## src/rtl/util_wr_sync_pkg.sv

```systemverilog
// Shared constants for the write-sync arbiter.
//   MODE_*  : values of the 2-bit mode input (3 is reserved and treated as LEVEL)
//   state_e : one-shot FSM encoding
package util_wr_sync_pkg;

  localparam logic [1:0] MODE_LEVEL   = 2'd0;
  localparam logic [1:0] MODE_PULSE   = 2'd1;
  localparam logic [1:0] MODE_ONESHOT = 2'd2;

  localparam logic [15:0] EVT_MAX = 16'hFFFF;

  typedef enum logic [1:0] {
    ST_IDLE  = 2'd0,
    ST_ARMED = 2'd1,
    ST_FIRED = 2'd2
  } state_e;

endpackage

```

## src/rtl/util_wr_sync_cdc.sv

```systemverilog
// Single-bit multi-flop synchroniser for an asynchronous sync source.
//   clk, rst : destination clock, async active-high reset (chain clears to 0)
//   d        : raw asynchronous input
//   q        : synchronised output, STAGES cycles behind d
module util_wr_sync_cdc
  import util_wr_sync_pkg::*;
#(
  parameter int STAGES = 2
) (
  input  logic clk,
  input  logic rst,
  input  logic d,
  output logic q
);

  logic [STAGES-1:0] chain;

  always_ff @(posedge clk or posedge rst) begin
    if (rst) chain <= '0;
    else     chain <= {chain[STAGES-2:0], d};
  end

  assign q = chain[STAGES-1];

endmodule

```

## src/rtl/util_wr_sync_arb.sv

```systemverilog
// Write-sync source arbiter: picks one of NUM_SRC sync sources (source 0 is
// the timestamp generator and wins whenever timestamp_every is nonzero),
// synchronises the async ones, and produces a registered level / pulse /
// one-shot output with holdoff and a saturating event counter.
//   clk, rst        : clock, async active-high reset
//   timestamp_every : nonzero forces source 0
//   src_sel         : source index otherwise
//   mode            : LEVEL / PULSE / ONESHOT (3 behaves as LEVEL)
//   arm             : strobe that arms the one-shot
//   holdoff         : cycles after a qualifying edge during which edges are ignored
//   sync_in         : raw sources
//   sync_out        : registered sync to the DMA
//   sync_pulse      : one-cycle strobe per qualifying edge
//   armed           : one-shot waiting for an edge
//   event_count     : saturating count of qualifying edges
module util_wr_sync_arb
  import util_wr_sync_pkg::*;
#(
  parameter int                  NUM_SRC     = 4,
  parameter int                  SEL_W       = 2,
  parameter logic [NUM_SRC-1:0]  ASYNC_MASK  = 4'b1110,
  parameter int                  SYNC_STAGES = 2,
  parameter int                  HOLDOFF_W   = 16
) (
  input  logic                 clk,
  input  logic                 rst,
  input  logic [31:0]          timestamp_every,
  input  logic [SEL_W-1:0]     src_sel,
  input  logic [1:0]           mode,
  input  logic                 arm,
  input  logic [HOLDOFF_W-1:0] holdoff,
  input  logic [NUM_SRC-1:0]   sync_in,
  output logic                 sync_out,
  output logic                 sync_pulse,
  output logic                 armed,
  output logic [15:0]          event_count
);

  localparam int PAD_W = 2 ** SEL_W;

  // ---------------------------------------------------------------- input stage
  logic [NUM_SRC-1:0] in_q;

  for (genvar i = 0; i < NUM_SRC; i++) begin : g_src
    logic q_i;
    if (ASYNC_MASK[i]) begin : g_async
      util_wr_sync_cdc #(.STAGES(SYNC_STAGES)) u_cdc (
        .clk (clk),
        .rst (rst),
        .d   (sync_in[i]),
        .q   (q_i)
      );
    end else begin : g_sync
      always_ff @(posedge clk or posedge rst) begin
        if (rst) q_i <= 1'b0;
        else     q_i <= sync_in[i];
      end
    end
    assign in_q[i] = q_i;
  end

  // ---------------------------------------------------------------- selection
  logic [SEL_W-1:0] eff_sel, sel_q, sel_prev;
  logic [1:0]       mode_q;
  logic [PAD_W-1:0] in_pad;
  logic             selected, sel_chg, mode_chg;

  assign eff_sel = (timestamp_every != 32'd0) ? '0 : src_sel;

  always_ff @(posedge clk or posedge rst) begin
    if (rst) begin
      sel_q    <= '0;
      sel_prev <= '0;
      mode_q   <= MODE_LEVEL;
    end else begin
      sel_q    <= eff_sel;
      sel_prev <= sel_q;
      mode_q   <= mode;
    end
  end

  // Zero-padding to the full select range makes indices >= NUM_SRC read 0.
  always_comb begin
    in_pad              = '0;
    in_pad[NUM_SRC-1:0] = in_q;
  end

  assign selected = in_pad[sel_q];
  assign sel_chg  = (sel_q != sel_prev);
  assign mode_chg = (mode != mode_q);

  // ---------------------------------------------------------------- edge detect
  logic                 prev;
  logic [HOLDOFF_W-1:0] hold_cnt;
  logic                 qual;

  assign qual = selected && !prev && (hold_cnt == '0) && !sel_chg;

  // prev always follows the selected source, so on a selection change it is
  // loaded with the new source's level and an already-high input is no edge.
  always_ff @(posedge clk or posedge rst) begin
    if (rst) begin
      prev     <= 1'b0;
      hold_cnt <= '0;
    end else begin
      prev <= selected;
      if (sel_chg)             hold_cnt <= '0;
      else if (qual)           hold_cnt <= holdoff;
      else if (hold_cnt != '0) hold_cnt <= hold_cnt - 1'b1;
    end
  end

  // ---------------------------------------------------------------- one-shot FSM
  state_e state, state_nxt;

  always_ff @(posedge clk or posedge rst) begin
    if (rst) state <= ST_IDLE;
    else     state <= state_nxt;
  end

  // arm takes priority over an edge in IDLE and FIRED.
  always_comb begin
    state_nxt = state;
    if (mode != MODE_ONESHOT || mode_chg || sel_chg) begin
      state_nxt = ST_IDLE;
    end else begin
      case (state)
        ST_IDLE:  if (arm)  state_nxt = ST_ARMED;
        ST_ARMED: if (qual) state_nxt = ST_FIRED;
        ST_FIRED: if (arm)  state_nxt = ST_ARMED;
        default:            state_nxt = ST_IDLE;
      endcase
    end
  end

  assign armed = (state == ST_ARMED);

  // ---------------------------------------------------------------- outputs
  logic out_nxt;

  always_comb begin
    out_nxt = 1'b0;
    if (!sel_chg && !mode_chg) begin
      case (mode)
        MODE_PULSE:   out_nxt = qual;
        MODE_ONESHOT: out_nxt = (state_nxt == ST_FIRED);
        default:      out_nxt = selected;
      endcase
    end
  end

  always_ff @(posedge clk or posedge rst) begin
    if (rst) begin
      sync_out    <= 1'b0;
      sync_pulse  <= 1'b0;
      event_count <= '0;
    end else begin
      sync_out   <= out_nxt;
      sync_pulse <= qual;
      if (qual && event_count != EVT_MAX)
        event_count <= event_count + 16'd1;
    end
  end

endmodule
```

## config.mk

```make
export PLATFORM = asap7
export DESIGN_NAME = util_wr_sync_arb
export DESIGN_NICKNAME = d
export VERILOG_FILES = /design/src/rtl/util_wr_sync_pkg.sv /design/src/rtl/util_wr_sync_cdc.sv /design/src/rtl/util_wr_sync_arb.sv
export SDC_FILE = /design/constraint.sdc
export NUM_CORES = 1
export LEC_CHECK = 0
export BUFFER_PORTS_ARGS = -buffer_cell BUFx4_ASAP7_75t_R
export CAP_MARGIN = 20
export CORE_UTILIZATION = 50
export CORNER = TC
export DETAILED_ROUTE_END_ITERATION = 16
export HOLD_SLACK_MARGIN = 5.0
export PLACE_DENSITY_LB_ADDON = 0.15
export SETUP_SLACK_MARGIN = 50.0
export SLEW_MARGIN = 20
export SYNTH_ARGS = -nofsm -noshare
export SYNTH_HDL_FRONTEND = slang
export SYNTH_SLANG_ARGS = --single-unit
```

## constraint.sdc

```tcl
# times in ps, capacitances in fF
create_clock -name clk -period 345 [get_ports clk]
set_clock_uncertainty 10 [all_clocks]
set_input_delay 51.75 -clock clk [delete_from_list [all_inputs] [get_ports clk]]
set_output_delay 51.75 -clock clk [all_outputs]
set_load 1 [all_outputs]
```

==> out/qor.txt, run 1 <==
Run status = finished, final reports clean
Inserted Diodes = 0
Peak VDD IR = 0.00268 V
Pin count of the biggest net entering global routing = 51
Area of the core = 71.9 um2
Clock Path Buffers = 2
CTS clock-pin slew for the worst setup and hold paths = 45 ps
Net count, final = 466
Grt ovf = 0
Fin. max-slew vios = 0
Multi-input logic area = 16.9 um2
Worst-skew pair later-pin latency = 59 ps
Kind of launch point of the worst setup path = flop
Headroom to the max-slew limit = 0.274
Unrepaired setup endpoints after global routing = true
Top delay family on crit path = simple AND/OR/NAND/NOR gates
Placed wire-length estimate after detailed placement = 530 um
CTS sink cnt = 50
FF+latch count, synth = 50
TritonCTS clock tree = done
Average wire length per cell after detail routing = 1.60 um
Final Hold Violating Endpoints = 0
Category of the worst setup path capture point = flop
Dominant synthesized flop cell = DFFASRHQNx1
Initial core utilization = 0.521
Launch point of the worst path = hold_cnt[13]
Top area cells in the synthesized netlist = DFFASRHQNx1 (51%), XNOR2x2 (7.3%), OA211x2 (5.0%), AND3x1 (4.2%), XNOR2x1 (3.7%)
Via count of the first global-routing pass = 2,858
Clock buffer count from CTS = 5
Die ar. = 114 um2
Number of detailed-route iterations in the first pass = 3
Crit Reg-Reg Startpoint = hold_cnt[13]
FMAX = 3300 MHz
Layout fillers = 350
First-pass GRT wire length = 1240 um
Remaining routing DRC violations = 0
Share of cells above drive strength 1 = 0.515
Average via count per standard cell = 6.04
Startpoint of the worst hold path = holdoff[0]
Vias = 2,838
Area fraction of the dominant cell type after synthesis = 0.506
Remaining number of nets flagged by the antenna check after routing = 0
Min Tclk post-route = 303 ps
Post-synth top cells = DFFASRHQNx1 (50), INVx1 (30), AND3x1 (18)
Global placer's final weighted congestion = 0.525
Asr flop ratio synth = 1.00
Final Core Density = 0.755
Row Count = 31
Critical path buffers and inverters = 1
Crit path max-delay cell type = DFFASRHQNx1
PortBufs = 77
Worst Path Max Fanout = 7
Setup Viol. Count Final = 0
Hold Crit Depth = 2
Share of the yosys chip area belonging to registers = 0.506
Count of different cell masters after synthesis = 33
Max-cap violations = 0
CTS Root Cell = BUFx2
Final period util = 0.878
CTS H-Tree Depth = 2
Drt total wl = 753 um
Total leakage power = 45.7 nW
Transition time at the pin with the least slew margin = 232 ps
Pwr Density = 8040 nW/um2
I/O pin total = 78
Die Height = 10.7 um
Yosys warns = 1
Sequential cell area in the final layout = 19.0 um2
Number of logic stages on the critical path including buffering = 7
Worst endpoint required time = 377 ps
Die width = 10.7 um
Most frequently used cell type in the post-synthesis netlist = DFFASRHQNx1
HP Class = in -> reg
Power Total = 0.436 mW
Post-synth design cell area = 37.5 um2
Signal arrival time at the worst endpoint = 336 ps
Number of cells on the worst reg-to-reg path = 7
Crit-path cells = AND5x2 -> AND4x2 -> AND2x4 -> NAND3x2 -> INVx4 -> AND4x1 -> XNOR2x2
Count of routing violations after the opening detailed-route iteration = 79
Longest individual stage delay on the worst path = 72 ps
Area Overhead vs Synth = 44.9%
Post-synthesis instance total = 229
Overall Global Routing Usage = 0.0856
Setup_tns = 0 ps
Cell accounting for the most synthesized area = DFFASRHQNx1
Critical path type = reg -> reg
Mean post-synth cell area = 0.164 um2
## per-layer routing
layer,vias up,wire length (um),global-route usage,share of wire
M1,1068,-,-,-
M2,1535,237,0.166,0.31
M3,189,391,0.180,0.52
M4,46,81,0.0389,0.11
M5,0,43,0.0356,0.057
M6,0,0,0,0
M7,-,0,0,0
## flip-flops by register name, indices dropped and copies added, names as in the netlist
register and count:
sel_prev 2, g_src.g_async.u_cdc.chain 6, event_count 16, g_src.q_i 1, sync_pulse 1, hold_cnt 16
mode_q 2, prev 1, sync_out 1, state 2, sel_q 2
## path summary, 6_finish.rpt
kind	slack (ps)	to
max	42	event_count[13]
min	14	hold_cnt[0]
max reg2reg	42	event_count[13]
min reg2reg	34	g_src[2].g_async.u_cdc.chain[1]
max in group asynchronous	240	event_count[13]
min in group asynchronous	32	g_src[2].g_async.u_cdc.chain[0]
## layout by cell type, fill, tap and decap left out, drive strengths merged, types with 4 or more instances in the layout
master     instances
OA21               5
AND2              15
AOI21              6
XNOR2             25
DFFASRHQN         50
OR4                9
BUF              135
TIEHI             50
AND4               8
AO21               4
NOR2               8
OR3                5
NAND2              4
AND3              21
OA211             16
INV               32
## cells by family after synthesis
logic type | count (synthesis) | share of synthesized area
compound gates | 33 | 0.0992
xor+xnor | 28 | 0.123
buf+inv | 38 | 0.0588
flops | 50 | 0.506
other cells | 1 | 0.00117
simple gates | 79 | 0.212
## through the flow
step           std cells  area, um2  hold slack [ps]  setup slack [ps]
6_report             470       54.3             13.8              41.9
5_1_grt              470       54.3             9.23              34.6
3_3_place_gp         416       49.1             36.6              22.3
3_5_place_dp         416       49.1             37.6              17.6
4_1_cts              462       53.5             6.62              44.4
2_1_floorplan        278       39.7             31.4              31.6
## area by class of cell
cell class	count	area share
sequential	50	0.349
tap	62	0.0333
clock buffer	7	0.0137
inverter	31	0.0261
multi-input combinational	141	0.311
clock inverter	1	0.00161
tie	50	0.0403
timing repair buffer	128	0.225
## what timing repair did
item                                    CTS  global route
hold buffers                             13             1
pin swaps                                18            12
endpoints found under the hold margin     8             1
gates resized for setup                   8             2
setup buffers                            22             7
gates cloned                              3             0
endpoints found under the setup margin   35            35
## report_power, final
part	total [mW]	internal (mW)	switching, mW	leakage (nW)
clock	0.0926	0.0381	0.0546	0.989
sequential	0.183	0.162	0.0212	7.98
combinational	0.160	0.108	0.0522	36.7
(Power assumes the default switching activity.)
==> inputs of run 2 (changes only) <==
ABC_AREA = 1   (was default)
==> out/qor.txt, run 2 <==
Row Count = 33 (+6.5%)
Share of the yosys chip area belonging to registers = 0.442 (-0.0634)
Transition time at the pin with the least slew margin = 229 ps (-2.98 ps)
M2 WL = 277 um (+17%)
Dominant synthesized flop cell = DFFASRHQNx1
CTS H-Tree Depth = 2 (unchanged)
Dpl cells = 485 (+17%)
Placement-stage cell area = 55.2 um2 (+12%)
Post-layout instance area = 61.3 um2 (+13%)
FF+latch count, synth = 50 (unchanged)
Final Hold Violating Endpoints = 0 (unchanged)
Overall Global Routing Usage = 0.0844 (-0.00113)
Area of the core = 81.8 um2 (+14%)
Amount of wire on M4 after detailed routing = 65 um (-20%)
Post-synthesis instance total = 291 (+27%)
CTS clock-pin slew for the worst setup and hold paths = 49 ps (+3 ps)
Yosys warns = 1 (unchanged)
Top area cells in the synthesized netlist = DFFASRHQNx1 (44%), XOR2x2 (6.7%), NOR2x1 (6.5%), OAI21x1 (6.3%), AOI21x1 (4.6%)
Placed wire-length estimate after detailed placement = 638 um (+20%)
Category of the worst setup path capture point = flop
Crit path max-delay cell type = DFFASRHQNx1
TritonCTS clock tree = done
Signal arrival time at the worst endpoint = 332 ps (-3 ps)
FMAX = 3290 MHz (-0.38%)
Die Height = 11.3 um (+5.6%)
Grt ovf = 0 (unchanged)
Final Core Density = 0.749 (-0.00595)
Power Total = 0.246 mW (-44%)
Fin. max-slew vios = 0 (unchanged)
Count of routing violations after the opening detailed-route iteration = 63 (-20%)
Pwr Density = 4010 nW/um2 (-50%)
Setup_tns = 0 ps (unchanged)
Average wire length per cell after detail routing = 1.51 um (-5.9%)
Total leakage power = 54.1 nW (+18%)
Global placer's final weighted congestion = 0.532 (+1.4%)
Worst endpoint required time = 373 ps (-5 ps)
Share of cells above drive strength 1 = 0.449 (-0.0656)
Initial core utilization = 0.524 (+0.00230)
Number of cells on the worst reg-to-reg path = 11 (+4)
CTS Root Cell = BUFx2
Commonest cells after routing, fill and taps aside = BUFx4 (77), DFFASRHQNx1 (50), TIEHIx1 (50), INVx1 (42), BUFx2 (34)
Crit-path cells = BUFx3 -> INVx4 -> NOR2x1 -> NOR2x1 -> NOR2x2 -> INVx3 -> NOR2x2 -> NAND2x2 -> AOI21x1 -> BUFx3 -> OAI21x1
Area fraction of the dominant cell type after synthesis = 0.442 (-0.0634)
Count of different cell masters after synthesis = 28 (-15%)
Final period util = 0.882 (+0.00334)
Number of detailed-route iterations in the first pass = 3 (unchanged)
Leading cell type in the layout, fill and taps excluded = BUFx4
Highest routed layer = M5
Worst-skew pair later-pin latency = 59 ps (about the same)
Top Registers = event_count x16, hold_cnt x16, g_src.g_async.u_cdc.chain x6
Inserted Diodes = 0 (unchanged)
Run status = finished, final reports clean
I/O pin total = 78 (unchanged)
Die width = 11.3 um (+5.6%)
Clock buffer count from CTS = 5 (unchanged)
Setup Viol. Count Final = 0 (unchanged)
Most frequently used cell type in the post-synthesis netlist = DFFASRHQNx1
M3 wire length = 419 um (+7.2%)
Via count of the first global-routing pass = 3,228 (+13%)
Min Tclk post-route = 304 ps (+1.15 ps)
Average via count per standard cell = 5.77 (-4.4%)
Top delay family on crit path = simple AND/OR/NAND/NOR gates
Remaining routing DRC violations = 0 (unchanged)
Drt total wl = 825 um (+9.6%)
CTS sink cnt = 50 (unchanged)
Unrepaired setup endpoints after global routing = true
Asr flop ratio synth = 1.00 (unchanged)
Longest individual stage delay on the worst path = 76 ps (+4 ps)
PortBufs = 77 (unchanged)
Worst slack at placement = 18.9 ps (+1.37 ps)
Vias = 3,156 (+11%)
Kind of launch point of the worst setup path = flop
Critical path buffers and inverters = 4 (+3)
Filler-free cell count of the finished design = 547 (+16%)
Net count, final = 539 (+16%)
Layout fillers = 420 (+20%)
HP Class = in -> reg
Post-layout worst setup margin = 40.8 ps (-1.15 ps)
Worst Path Max Fanout = 4 (-3)
Minimum hold slack = 17.4 ps (+3.66 ps)
First-pass GRT wire length = 1380 um (+11%)
Critical path type = reg -> reg
Cell accounting for the most synthesized area = DFFASRHQNx1
Hold Crit Depth = 4 (+2)
Max-cap violations = 0 (unchanged)
Post-synth top cells = DFFASRHQNx1 (50), INVx1 (44), NOR2x1 (32)
Mean post-synth cell area = 0.147 um2 (-10%)
Area Overhead vs Synth = 43.1%
Remaining number of nets flagged by the antenna check after routing = 0 (unchanged)
Die ar. = 127 um2 (+12%)
Peak VDD IR = 0.00149 V (-45%)
Post-synth design cell area = 42.8 um2 (+14%)
Number of logic stages on the critical path including buffering = 11 (+4)
Headroom to the max-slew limit = 0.283 (+0.00930)
Clock Path Buffers = 2 (unchanged)
Pin count of the biggest net entering global routing = 51 (unchanged)
run 2: changes by cell type after synthesis, sizes merged, moves of 8 or more:
| cell | delta |
|---|---|
| AND2 | -8 |
| NOR2 | +28 |
| OAI21 | +23 |
| AOI21 | +11 |
| INV | +20 |
| XOR2 | +15 |
| XNOR2 | -20 |
| NAND2 | +20 |
| AND3 | -16 |
| OA211 | -16 |
run 2: metal layers:
metal | vias up | GRT usage
M4 | 61 | 0.0287
M5 | 0 | 0.0365
M1 | 1249 | -
M7 | - | 0
M3 | 173 | 0.170
M6 | 0 | 0
M2 | 1673 | 0.179
run 2: worst paths after layout:
check | startpoint | end | slack (ps)
setup / recovery | sel_q[0] | event_count[14] | 41
hold / removal | arm | state[0] | 17
setup reg to reg | sel_q[0] | event_count[14] | 41
hold reg to reg | g_src[1].g_async.u_cdc.chain[0] | g_src[1].g_async.u_cdc.chain[1] | 34
max in group asynchronous | rst | sel_q[1] | 242
min in group asynchronous | rst | g_src[1].g_async.u_cdc.chain[0] | 31
run 2: power by group:
part | internal, mW | switching (mW)
Clock | 0.0381 | 0.0554
Combinational | 0.0247 | 0.0170
Sequential | 0.109 | 0.000963
Total | 0.172 | 0.0733
run 2: worst register-to-register path, stage delays in order (launching register included):
cell,delay (ps)
DFFASRHQNx1,76
BUFx3,29
INVx4,10
NOR2x1,11
NOR2x1,17
NOR2x2,15
INVx3,11
NOR2x2,17
NAND2x2,26
AOI21x1,25
BUFx3,27
OAI21x1,11
run 2: what timing repair did:
| item | CTS | global route |
|---|---|---|
| pin swaps | 21 | 7 |
| hold buffers | 27 | 2 |
| resized for setup | 15 | 4 |
| endpoints found under the hold margin | 21 | 2 |
| setup endpoints to repair | 34 | 34 |
| gates cloned | 1 | 0 |
| setup buffers | 23 | 1 |
run 2: kinds of logic after synthesis:
family,synth area share
xor gates and xnor gates,0.0861
DFF,0.442
buffers and inverters,0.0619
AOI/OAI and AO/OA,0.155
other,0.00102
and+or+nand+nor,0.254
run 2: cell type report:
type,count,area (um2),area share
well taps,66,1.92,0.0314
repair buffers,135,12.8,0.209
clock buffers,7,0.744,0.0121
inverters,51,2.43,0.0397
clock inverters,1,0.0875,0.00143
multi-input cells,187,22.2,0.362
flip-flops and latches,50,19.0,0.309
tie cells,50,2.19,0.0357
